[src/rtl/serial_adder.sv]
// Bit-serial add/subtract unit: one full-adder slice, LSB first, WIDTH+1 cycles per operation.
// Subtraction is only built when SERIAL_ADDER_SUB_EN is defined; otherwise `sub` is ignored.
module serial_adder #(
    parameter int unsigned WIDTH = 8
) (
    input  logic             clk,
    input  logic             rst,
    input  logic             start,
    input  logic             sub,
    input  logic [WIDTH-1:0] a,
    input  logic [WIDTH-1:0] b,
    output logic             busy,
    output logic             done,
    output logic [WIDTH-1:0] result,
    output logic             cout,
    output logic             ovf,
    output logic             zero
);

    localparam int unsigned CNT_W = $clog2(WIDTH + 1);

    typedef enum logic [1:0] {
        ST_IDLE,
        ST_RUN,
        ST_DONE
    } state_t;

    state_t             state_q, state_d;
    logic [WIDTH-1:0]   a_sh_q, a_sh_d;
    logic [WIDTH-1:0]   b_sh_q, b_sh_d;
    logic [WIDTH-1:0]   s_sh_q, s_sh_d;
    logic               c_q, c_d;
    logic               c_msb_in_q, c_msb_in_d;
    logic [CNT_W-1:0]   cnt_q, cnt_d;
    logic               busy_q, busy_d;
    logic               done_q, done_d;
    logic [WIDTH-1:0]   result_q, result_d;
    logic               cout_q, cout_d;
    logic               ovf_q, ovf_d;
    logic               zero_q, zero_d;

    logic               sub_eff;
    logic               s_bit;
    logic               c_next;
    logic [WIDTH-1:0]   sum_next;

`ifdef SERIAL_ADDER_SUB_EN
    assign sub_eff = sub;
`else
    logic sub_unused;
    assign sub_unused = sub;
    assign sub_eff    = 1'b0;
`endif

    // The single full-adder slice
    assign s_bit    = a_sh_q[0] ^ b_sh_q[0] ^ c_q;
    assign c_next   = (a_sh_q[0] & b_sh_q[0]) | (a_sh_q[0] & c_q) | (b_sh_q[0] & c_q);
    assign sum_next = {s_bit, s_sh_q[WIDTH-1:1]};

    always_comb begin
        state_d    = state_q;
        a_sh_d     = a_sh_q;
        b_sh_d     = b_sh_q;
        s_sh_d     = s_sh_q;
        c_d        = c_q;
        c_msb_in_d = c_msb_in_q;
        cnt_d      = cnt_q;
        busy_d     = 1'b0;
        done_d     = 1'b0;
        result_d   = result_q;
        cout_d     = cout_q;
        ovf_d      = ovf_q;
        zero_d     = zero_q;

        case (state_q)
            ST_IDLE, ST_DONE: begin
                state_d = ST_IDLE;
                if (start) begin
                    a_sh_d  = a;
                    b_sh_d  = sub_eff ? ~b : b;
                    c_d     = sub_eff;
                    cnt_d   = '0;
                    state_d = ST_RUN;
                    busy_d  = 1'b1;
                end
            end
            ST_RUN: begin
                c_d    = c_next;
                s_sh_d = sum_next;
                a_sh_d = a_sh_q >> 1;
                b_sh_d = b_sh_q >> 1;
                cnt_d  = cnt_q + CNT_W'(1);
                busy_d = 1'b1;
                // MSB slice: capture carry-in for overflow and publish the result
                if (cnt_q == CNT_W'(WIDTH - 1)) begin
                    c_msb_in_d = c_q;
                    state_d    = ST_DONE;
                    busy_d     = 1'b0;
                    done_d     = 1'b1;
                    result_d   = sum_next;
                    cout_d     = c_next;
                    ovf_d      = c_msb_in_d ^ c_next;
                    zero_d     = (sum_next == '0);
                end
            end
            default: state_d = ST_IDLE;
        endcase
    end

    always_ff @(posedge clk) begin
        if (rst) begin
            state_q    <= ST_IDLE;
            a_sh_q     <= '0;
            b_sh_q     <= '0;
            s_sh_q     <= '0;
            c_q        <= 1'b0;
            c_msb_in_q <= 1'b0;
            cnt_q      <= '0;
            busy_q     <= 1'b0;
            done_q     <= 1'b0;
            result_q   <= '0;
            cout_q     <= 1'b0;
            ovf_q      <= 1'b0;
            zero_q     <= 1'b0;
        end else begin
            state_q    <= state_d;
            a_sh_q     <= a_sh_d;
            b_sh_q     <= b_sh_d;
            s_sh_q     <= s_sh_d;
            c_q        <= c_d;
            c_msb_in_q <= c_msb_in_d;
            cnt_q      <= cnt_d;
            busy_q     <= busy_d;
            done_q     <= done_d;
            result_q   <= result_d;
            cout_q     <= cout_d;
            ovf_q      <= ovf_d;
            zero_q     <= zero_d;
        end
    end

    assign busy   = busy_q;
    assign done   = done_q;
    assign result = result_q;
    assign cout   = cout_q;
    assign ovf    = ovf_q;
    assign zero   = zero_q;

endmodule

[config.mk]
export PLATFORM = ihp-sg13g2
export DESIGN_NAME = serial_adder
export DESIGN_NICKNAME = d
export VERILOG_FILES = /design/src/rtl/serial_adder.sv
export SDC_FILE = /design/constraint.sdc
export NUM_CORES = 1
export LEC_CHECK = 0
export ABC_AREA = 1
export ABC_CLOCK_PERIOD_IN_PS = 1200
export BUFFER_PORTS_ARGS = -buffer_cell sg13g2_buf_1
export CORE_MARGIN = 20
export CORE_UTILIZATION = 57
export CTS_BUF_LIST = sg13g2_buf_8
export CTS_CLUSTER_SIZE = 4
export DETAILED_ROUTE_END_ITERATION = 7
export GPL_TIMING_DRIVEN = 0
export PLACE_DENSITY = 0.81
export SETUP_SLACK_MARGIN = 0.5
export SLEW_MARGIN = 30
export SYNTH_ARGS = -nofsm -noshare
export SYNTH_HDL_FRONTEND = slang
export SYNTH_SLANG_ARGS = --single-unit
[constraint.sdc]
create_clock -name clk -period 1.2 [get_ports clk]
set_clock_uncertainty 0.15 [all_clocks]
set_input_delay 0.06 -clock clk [delete_from_list [all_inputs] [get_ports clk]]
set_output_delay 0.06 -clock clk [all_outputs]
set_load 0.005 [all_outputs]
==> summary.txt, run 1 <==
Place
  • RePlAce Congestion: just under 0.5
  • Port Buffers: 30
  • HPWL Detailed: roughly 4.7 mm
  • Placed cell area: approximately 4200 um^2

Clock tree
  • Hold buffer count at CTS: 1
  • Root Driver: buf_8
  • H-tree levels: 3
  • Worst-Skew Late Latency: approximately 170 ps
  • CTS tree: built
  • Longest Clk Path Bufs: 2
  • Clock Sinks: 43
  • Clk slew on worst S/H paths: ~30 ps
  • CTS Buf Count: 9

Timing
  • Max Freq: about 810 MHz
  • Hold WS: -61.1 ps
  • Max-fanout violation count: 0
  • Worst rel slew slack: 86.1%
  • Clock period minus worst slack: 1240 ps
  • Final worst-path cycle share: 103%
  • Worst Setup Slack, final: -37.2 ps
  • Slew of the pin with the lowest slew margin: approximately 350 ps
  • Final setup vio count: 1
  • RSZ-0062 raised after global routing: true
  • Final Hold Viols: 14
  • Slew Limit Fails: 0

Final layout
  • Area of the multi-input gates: between 1000 and 1500 um^2
  • Post-layout instance area: 5230 um^2
  • Layout Area Growth over Synthesis: 48.1%
  • Layout cell share with drive strength beyond 1: between 20% and 30%
  • Fillers: around 170
  • Reg area: 2110 um^2
  • Post-layout util: between 80 and 90%
  • Antenna diodes: 0
  • Nets@finish: 344

Setup path
  • Crit path arrival time: 1130 ps
  • CP Buf/Inv Count: 4
  • Required @ worst endpoint: between 1000 and 1500 ps
  • Worst-path cell chain: buf_1 > nor2b_2 > nor2_2 > buf_1 > buf_2 > buf_8 > a22oi_1 > nor2_1
  • Crit-path max cell delay: between 150 and 200 ps
  • Crit-path max FO: 5
  • CP endpoint kind: flip-flop
  • Top delay family on crit path: buffers and inverters
  • CP max stage cell: dfrbpq_1
  • Nature of the critical path startpoint: flip-flop
  • WS Path Type: reg -> reg
  • Cell repeated most along the worst path: buf_1

Routing
  • Number of remaining DRC errors: 0
  • DRT Pass-1 Iters: 4
  • Via density: around 5.9
  • ANT nets after route: 0
  • Routed len/inst: approximately 27 um
  • Wirelength, routed: between 8 and 9 mm
  • First DRT Iteration DRCs: between 90 and 100
  • Via count: a little under 2k

Power
  • VDD IR max: 12,600 uV
  • Power Dens Cells: 660 nW/um^2
  • Leak: 94.0 nW
  • Final Power: between 3 and 4 mW

Die
  • Initial core utilization: around 60%
  • Die Width: approximately 120 um
  • Rows: 20
  • Chip height: around 120 um
  • Tapcell Cnt: 0
  • Core area: 5910 um^2
  • Ports: 33
  • Total Die Area: roughly 14,000 um^2

Status
  • Run status: complete, but fails checks
  • Failing checks: negative hold slack, negative setup slack

Logic synthesis
  • Seq/Total Area, Yosys: ~60%
  • Synth area leader: dfrbpq_1
  • Synthesized area: between 3000 and 4000 um^2
  • Flop and latch count out of synthesis: 43
  • Top cells by count, synth: dfrbpq_1 (43), o21ai_1 (36), nor3_1 (31), nor2_1 (23)
  • Library cells used by synthesis: 21
  • Post-synth top area share: between 50% and 60%
  • Synth area leaders: dfrbpq_1 (60%), o21ai_1 (9.2%), nor3_1 (8.0%), a21oi_1 (5.1%), nor2_1 (4.7%)
  • Count leader, synth: dfrbpq_1
  • Top_reg_cell synth: dfrbpq_1
  • Syn Inst Count: between 200 and 250
  • Ys Warns: 1
  • Mean Syn Cell Area: around 17 um^2

GRT
  • Vias in the first global route: between 1.5k and 2k
  • Largest net degree at the start of global routing: 9
  • Grt ovf: 0
  • Total GRT Usage: ~7.4%
  • First-pass GRT wire length: 11.3 mm
  • Antenna violations before repair: 0

Flow run
  • Max_cap viols: 0

Worst hold path
  • Hold WC Path Type: in -> reg
==> placed cells by master (no fill, tap or decap), drive strengths merged, types with 2 or more instances in the layout <==
| cell | n |
|---|---|
| o21ai | 36 |
| buf | 81 |
| nor2b | 2 |
| a21oi | 20 |
| nor2 | 23 |
| tiehi | 43 |
| nand2 | 6 |
| dfrbpq | 43 |
| nand2b | 2 |
| nand3 | 6 |
| a22oi | 2 |
| inv | 28 |
| xnor2 | 2 |
| nor3 | 31 |
==> registers in the layout, indices dropped and copies added (netlist names) <==
| register | flops |
|---|---|
| state_q | 2 |
| result | 8 |
| cout | 1 |
| done | 1 |
| ovf | 1 |
| a_sh_q | 8 |
| c_q | 1 |
| busy | 1 |
| b_sh_q | 8 |
| cnt_q | 4 |
| zero | 1 |
| s_sh_q | 7 |
==> through the flow <==
stage | cells | TNS [ps] | setup slack, ps
after floorplan | 252 | 0 | 220
after global placement | 282 | 0 | 60.3
after detailed placement | 293 | -2060 | -210
after CTS | 320 | 0 | 118
after global routing | 327 | -112 | -74.2
final | 327 | -37.2 | -37.2
==> cell type report <==
| type | count | area share, % |
|---|---|---|
| flip-flops and latches | 43 | 40.4 |
| tie cells | 43 | 5.97 |
| plain buffers | 12 | 4.75 |
| repair buffers | 61 | 14.7 |
| multi-input cells | 131 | 26.7 |
| clock inverters | 5 | 0.520 |
| clock buffers | 9 | 4.06 |
| inverters | 23 | 2.91 |
==> metal layers <==
metal | part of all wire [%] | routed length [um] | track usage [%] | vias up
Metal2 | 54 | 4720 | 20.7 | 899
Metal5 | 0 | 0 | 0 | -
Metal3 | 38 | 3370 | 10.1 | 92
Metal1 | - | - | - | 932
Metal4 | 7.8 | 683 | 0.136 | 0
==> path summary, 6_finish.rpt <==
path | from | end | slack [ps] | depth (start not counted)
setup reg to reg | state_q[0] | a_sh_q[7] | -40 | 8
hold reg to reg | result[6] | result[6] | 130 | 2
hold / removal | rst | zero | -60 | 2
setup / recovery | state_q[0] | a_sh_q[7] | -40 | 8
==> what timing repair did <==
| item | in CTS | in global routing |
|---|---|---|
| setup endpoints to repair | 43 | 43 |
| pin swaps | 22 | 23 |
| setup buffers | 12 | 7 |
| gates cloned | 0 | 0 |
| endpoints found under the hold margin | 17 | 19 |
| resized for setup | 64 | 26 |
==> cell families (layout without fill, tap and decap cells) <==
family | after synthesis | count (layout) | synth area share [%]
simple gates | 71 | 71 | 17.1
compound gates | 58 | 58 | 15.0
flops | 43 | 43 | 59.7
buf+inv | 35 | 110 | 7.19
xor+xnor | 2 | 2 | 0.822
other cells | 1 | 43 | 0.206
==> worst register-to-register path: stages, from the launching register on <==
cell and delay [ps]:
dfrbpq_1 170, buf_1 70, nor2b_2 140, nor2_2 110
buf_1 100, buf_2 90, buf_8 80, a22oi_1 130
nor2_1 80
==> power breakdown <==
part	switching, mW	internal [mW]
clock network	0.375	0.563
registers	0.0398	2.04
logic	0.224	0.206
total	0.638	2.81
(Power assumes the default switching activity.)
==> inputs of run 2 (changes only) <==
GPL_TIMING_DRIVEN = 1   (was 0)
==> run 2 against run 1 <==
Effect of this change:
- the run ends with negative hold slack unresolved
- non-clock buffer count is 4 higher
- largest cell class unchanged
- power is 0.40% lower
- setup slack better by 120 ps
- global-route usage is 0.47 points lower
- largest power group unchanged
- clock power increased by 2%
- routed wire length is 11% lower
- via count shrank 1.9%
==> summary.txt, run 2 (synthesized netlist as in run 1, its figures left out) <==
GRT
  • Total GRT Usage: 6.93% (-0.47 points)
  • Largest net degree at the start of global routing: 9 (unchanged)
  • Vias in the first global route: 1,770 (+1.3%)
  • First-pass GRT wire length: 10.9 mm (-3.8%)
  • Antenna violations before repair: 0 (unchanged)
  • Grt ovf: 0 (unchanged)

Place
  • HPWL Detailed: 4.36 mm (-8.2%)
  • DP Cell Count: 291 (-0.68%)
  • Port Buffers: 31 (+3.3%)
  • Placed cell area: 4130 um^2 (-0.83%)
  • Pre-CTS WS: 27.1 ps (+238 ps)
  • RePlAce Congestion: 0.491 (+0.16%)

Timing
  • Clock period minus worst slack: 1110 ps (-125 ps)
  • Worst rel slew slack: 87.4% (+1.2 points)
  • Max-fanout violation count: 0 (unchanged)
  • Setup TNS Final: 0 ps (+37.2 ps)
  • Hold WS: -39.5 ps (+21.6 ps)
  • RSZ-0062 raised after global routing: true
  • Slew of the pin with the lowest slew margin: 317 ps (-30.9 ps)
  • Worst Setup Slack, final: 87.5 ps (+125 ps)
  • Final setup vio count: 0 (-1)
  • Max Freq: 899 MHz (+11%)
  • Final Hold Viols: 11 (-3)
  • Final worst-path cycle share: 92.7% (-10 points)
  • Slew Limit Fails: 0 (unchanged)

Clock tree
  • Worst-Skew Late Latency: 170 ps (about the same)
  • CTS Buf Count: 9 (unchanged)
  • H-tree levels: 3 (unchanged)
  • CTS tree: built
  • Root Driver: buf_8
  • Clock Sinks: 43 (unchanged)
  • Clk slew on worst S/H paths: 30 ps (about the same)
  • Longest Clk Path Bufs: 2 (unchanged)

Power
  • Leak: 97.2 nW (+3.5%)
  • Power Dens Cells: 671 nW/um^2 (+1.6%)
  • Combinational power share: 11.5% (-0.9 points)
  • Pint: 2.80 mW (-0.26%)
  • VDD IR max: 10,500 uV (-17%)
  • Net Switching: 0.632 mW (-1.0%)
  • Clock network power share: 27.9% (+0.7 points)
  • Sw Ratio: 18.4% (-0.11 points)
  • Seq pwr share: 60.7% (+0.3 points)
  • Final Power: 3.44 mW (-0.40%)

Final layout
  • Nets@finish: 348 (+1.2%)
  • Most frequent cells in the layout: buf_1 (52), tiehi (43), dfrbpq_1 (41)
  • Commonest non-fill, non-tap cell in the layout: buf_1
  • Layout cell share with drive strength beyond 1: 23.7% (-1.7 points)
  • Final Non-Filler Cells: 333 (+1.8%)
  • Layout Area Growth over Synthesis: 45.1%
  • Antenna diodes: 0 (unchanged)
  • Post-layout instance area: 5120 um^2 (-2.0%)

Die
  • Die Width: 119 um (unchanged)
  • Chip height: 119 um (unchanged)
  • Initial core utilization: 59.7% (unchanged)
  • Ports: 33 (unchanged)
  • Rows: 20 (unchanged)
  • Core area: 5910 um^2 (unchanged)
  • Total Die Area: 14,100 um^2 (unchanged)
  • Tapcell Cnt: 0 (unchanged)

Setup path
  • WS Path Type: reg -> reg
  • R2R Setup Slk: 90 ps (+120 ps)
  • Worst R2R Start: state_q[0]
  • CP endpoint kind: flip-flop
  • Required @ worst endpoint: 1100 ps (about the same)
  • Nature of the critical path startpoint: flip-flop
  • Crit path arrival time: 1010 ps (-120 ps)
  • Crit path from: state_q[0]
  • Crit-path max FO: 7 (+2)

Status
  • Run status: complete, but fails checks
  • Failing checks: negative hold slack

Worst hold path
  • Hold WC Path Type: in -> reg
  • Hold wc startpoint: a[7]

Routing
  • ANT nets after route: 0 (unchanged)
  • Number of remaining DRC errors: 0 (unchanged)
  • Via count: 1,887 (-1.9%)
  • Routed len/inst: 23.5 um (-12%)
  • Wirelength, routed: 7.83 mm (-11%)
  • Via density: 5.67 (-3.6%)
  • DRT Pass-1 Iters: 4 (unchanged)
  • First DRT Iteration DRCs: 166 (+73%)

Flow run
  • Max_cap viols: 0 (unchanged)
-- run 2: cell types whose count changed in the layout (fill, tap and decap cells not counted), sizes merged --
cell / delta
buf: +5
inv: +2
dlygate4sd3: -1
-- run 2: final timing paths --
kind,to,cells past startpoint
setup / recovery,b_sh_q[6],7
hold reg to reg,result[2],2
setup reg to reg,b_sh_q[6],7
hold / removal,a_sh_q[7],3
-- run 2: cell type report --
cell class	instances	area (um^2)
Clock buffer	9	212
Clock inverter	7	38.1
Fill cell	176	791
Inverter	23	154
Multi-Input combinational cell	131	1380
Sequential cell	43	2110
Tie cell	43	312
Timing Repair Buffer	77	914
-- run 2: critical path, cell delays in order, from the launching register on --
cell      delay, ps
dfrbpq_2        180
nor2b_2         140
buf_2           110
inv_4            40
buf_4            80
buf_8            80
o21ai_1         130
nor3_2           80
-- run 2: metrics by stage --
step	hold slack [ps]	utilization, %
floorplan	38.4	-
global placement	105	69.8
detailed placement	109	69.8
CTS	-70.9	83.1
global route	-47.4	86.6
finish	-39.5	86.6
-- run 2: power groups by stage --
| stage | combinational [mW] | sequential (mW) | clock (mW) |
|---|---|---|---|
| global route | 0.426 | 2.09 | 1.02 |
| global placement | 0.208 | 2.09 | 0 |
| finish | 0.395 | 2.08 | 0.957 |
| floorplan | 0.161 | 2.08 | 0 |
| detailed placement | 0.212 | 2.09 | 0 |
| CTS | 0.332 | 2.08 | 0.958 |
-- run 2: repair_timing --
item | in CTS | in global routing
resized for setup | 56 | 20
endpoints found under the setup margin | 43 | 43
hold endpoints to repair | 15 | 12
pin swaps | 15 | 19
setup buffers | 16 | 10
-- run 2: per-layer routing --
layer   wire (um)  GRT usage (%)
Metal5          0              0
Metal4        846          0.136
Metal3       2840           9.28
Metal2       4140           19.7
==> inputs of run 3 (changes only) <==
PLACE_DENSITY = 0.84   (was 0.81)
SETUP_SLACK_MARGIN = default   (was 0.5)
==> run 3 against run 2 <==
Effect of this change:
- the run now ends clean
- critical path type unchanged
- register-to-register slack is essentially flat
- die area is the same
- largest power group unchanged
- setup slack lost 9.0 ps
- largest cell class unchanged
==> summary.txt, run 3 (synthesized netlist as in run 1, its figures left out) <==
Die
  • Rows: 20 (unchanged)
  • Core area: 5910 um^2 (unchanged)
  • Total Die Area: 14,100 um^2 (unchanged)
  • Die Width: 119 um (unchanged)
  • Initial core utilization: 59.7% (unchanged)
  • Ports: 33 (unchanged)
  • Chip height: 119 um (unchanged)
  • Tapcell Cnt: 0 (unchanged)

Final layout
  • Post-layout instance area: 4580 um^2 (-11%)
  • Layout cell share with drive strength beyond 1: 7.50% (-16 points)
  • Nets@finish: 337 (-3.2%)
  • Final Non-Filler Cells: 320 (-3.9%)
  • Fillers: 255 (+45%)
  • Layout Area Growth over Synthesis: 29.8%
  • Most frequent cells in the layout: buf_1 (44), dfrbpq_1 (43), tiehi (43)
  • Commonest non-fill, non-tap cell in the layout: buf_1
  • Antenna diodes: 0 (unchanged)

Routing
  • Routed len/inst: 19.4 um (-18%)
  • Via count: 1,679 (-11%)
  • Routed wl Metal4: 220 um (-74%)
  • Via density: 5.25 (-7.4%)
  • Uppermost layer routed: Metal4
  • Number of remaining DRC errors: 0 (unchanged)
  • ANT nets after route: 0 (unchanged)
  • Wire length on Metal3: 2.57 mm (-9.5%)
  • First DRT Iteration DRCs: 57 (-66%)
  • WL Metal2: 3.40 mm (-18%)
  • Wirelength, routed: 6.20 mm (-21%)
  • DRT Pass-1 Iters: 4 (unchanged)

Clock tree
  • Root Driver: buf_8
  • Longest Clk Path Bufs: 2 (unchanged)
  • Worst-Skew Late Latency: 170 ps (about the same)
  • H-tree levels: 3 (unchanged)
  • CTS Buf Count: 9 (unchanged)
  • CTS tree: built
  • Clk slew on worst S/H paths: 30 ps (about the same)
  • Clock Sinks: 43 (unchanged)

Setup path
  • WS Path Type: reg -> reg
  • CP endpoint kind: flip-flop
  • Crit path arrival time: 1020 ps (about the same)
  • Nature of the critical path startpoint: flip-flop
  • Required @ worst endpoint: 1100 ps (about the same)
  • Crit-path max FO: 8 (+1)

Timing
  • Max-fanout violation count: 0 (unchanged)
  • Max Freq: 892 MHz (-0.80%)
  • Slew Limit Fails: 0 (unchanged)
  • Worst Setup Slack, final: 78.5 ps (-8.98 ps)
  • Final Hold Viols: 0 (-11)
  • RSZ-0062 raised after global routing: false
  • Setup TNS Final: 0 ps (unchanged)
  • Clock period minus worst slack: 1120 ps (+8.98 ps)
  • Worst rel slew slack: 92.3% (+4.9 points)
  • Final setup vio count: 0 (unchanged)
  • Slew of the pin with the lowest slew margin: 194 ps (-123 ps)
  • Final worst-path cycle share: 93.5% (+0.75 points)

GRT
  • First-pass GRT wire length: 9.94 mm (-8.6%)
  • Largest net degree at the start of global routing: 9 (unchanged)
  • Vias in the first global route: 1,744 (-1.5%)
  • Total GRT Usage: 6.38% (-0.56 points)
  • Grt ovf: 0 (unchanged)
  • Antenna violations before repair: 0 (unchanged)

Power
  • Combinational power share: 7.7% (-3.8 points)
  • Net Switching: 0.544 mW (-14%)
  • Final Power: 3.26 mW (-5.3%)
  • Pint: 2.71 mW (-3.3%)
  • Seq pwr share: 63.8% (+3.1 points)
  • Leak: 112 nW (+15%)
  • Power Dens Cells: 710 nW/um^2 (+5.9%)
  • Sw Ratio: 16.7% (-1.7 points)
  • VDD IR max: 14,800 uV (+42%)
  • Clock network power share: 28.5% (+0.6 points)

Flow run
  • Max_cap viols: 0 (unchanged)

Place
  • Pre-CTS WS: 48.6 ps (+21.5 ps)
  • DP Cell Count: 293 (+0.69%)
  • HPWL Detailed: 4.51 mm (+3.4%)
  • RePlAce Congestion: 0.506 (+3.0%)
  • Port Buffers: 31 (unchanged)
  • Placed cell area: 4130 um^2 (about the same)

Status
  • Run status: finished, final reports clean

Worst hold path
  • Hold WC Path Type: in -> reg
[run 3: cell count changes in the layout (fill, tap and decap cells not counted), moves of 3 or more]
cell,previous run,this run
nor3_1,7,31
nor3_2,24,0
dlygate4sd3_1,0,13
buf_8,21,10
nor2_1,14,23
nor2_2,9,0
buf_1,52,44
buf_4,5,0
buf_16,3,0
buf_2,5,8
[run 3: timing repair]
item                                    in CTS  in global routing
resized for setup                            0                  2
setup buffers                                0                  0
endpoints found under the setup margin       0                  4
hold endpoints to repair                    13                  0
hold buffers                                13                  0
[run 3: power groups by stage]
stage / clock network, mW / registers, mW / logic, mW
after floorplan: 0 / 2.08 / 0.157
final: 0.928 / 2.08 / 0.252
after detailed placement: 0 / 2.09 / 0.215
after CTS: 0.956 / 2.07 / 0.244
after global routing: 0.993 / 2.08 / 0.283
after global placement: 0 / 2.09 / 0.208
[run 3: cell type report]
class	count	area, um^2	area share [%]
Tie cell	43	312	6.81
Sequential cell	43	2110	46.0
Inverter	23	134	2.93
Multi-Input combinational cell	131	1160	25.4
Timing Repair Buffer	66	628	13.7
Clock inverter	5	27.2	0.594
Clock buffer	9	212	4.63
[run 3: through the flow]
stage                     utilization (%)  hold slack [ps]
after floorplan                         -             38.4
after global placement               69.8              101
after detailed placement             69.8              110
after CTS                            77.4             4.03
after global routing                 77.5             11.8
final                                77.5             12.3
[run 3: layer usage]
layer / vias to the layer above / track usage [%]
Metal2: 729 / 16.6
Metal5: - / 0
Metal1: 917 / -
Metal4: 0 / 0.239
Metal3: 33 / 9.59
[run 3: critical path, stage by stage (launching register included)]
cell      delay (ps)
dfrbpq_1         190
nor2b_2          180
inv_2            110
nor2_1           110
inv_1             70
o21ai_1          130
o21ai_1           80
[run 3: path summary, 6_finish.rpt]
kind              start        end  slack, ps  depth (start not counted)
max          state_q[0]   cnt_q[3]         80                          6
min                a[5]  a_sh_q[5]         10                          3
max reg2reg  state_q[0]   cnt_q[3]         80                          6
min reg2reg   result[2]  result[2]        130                          2
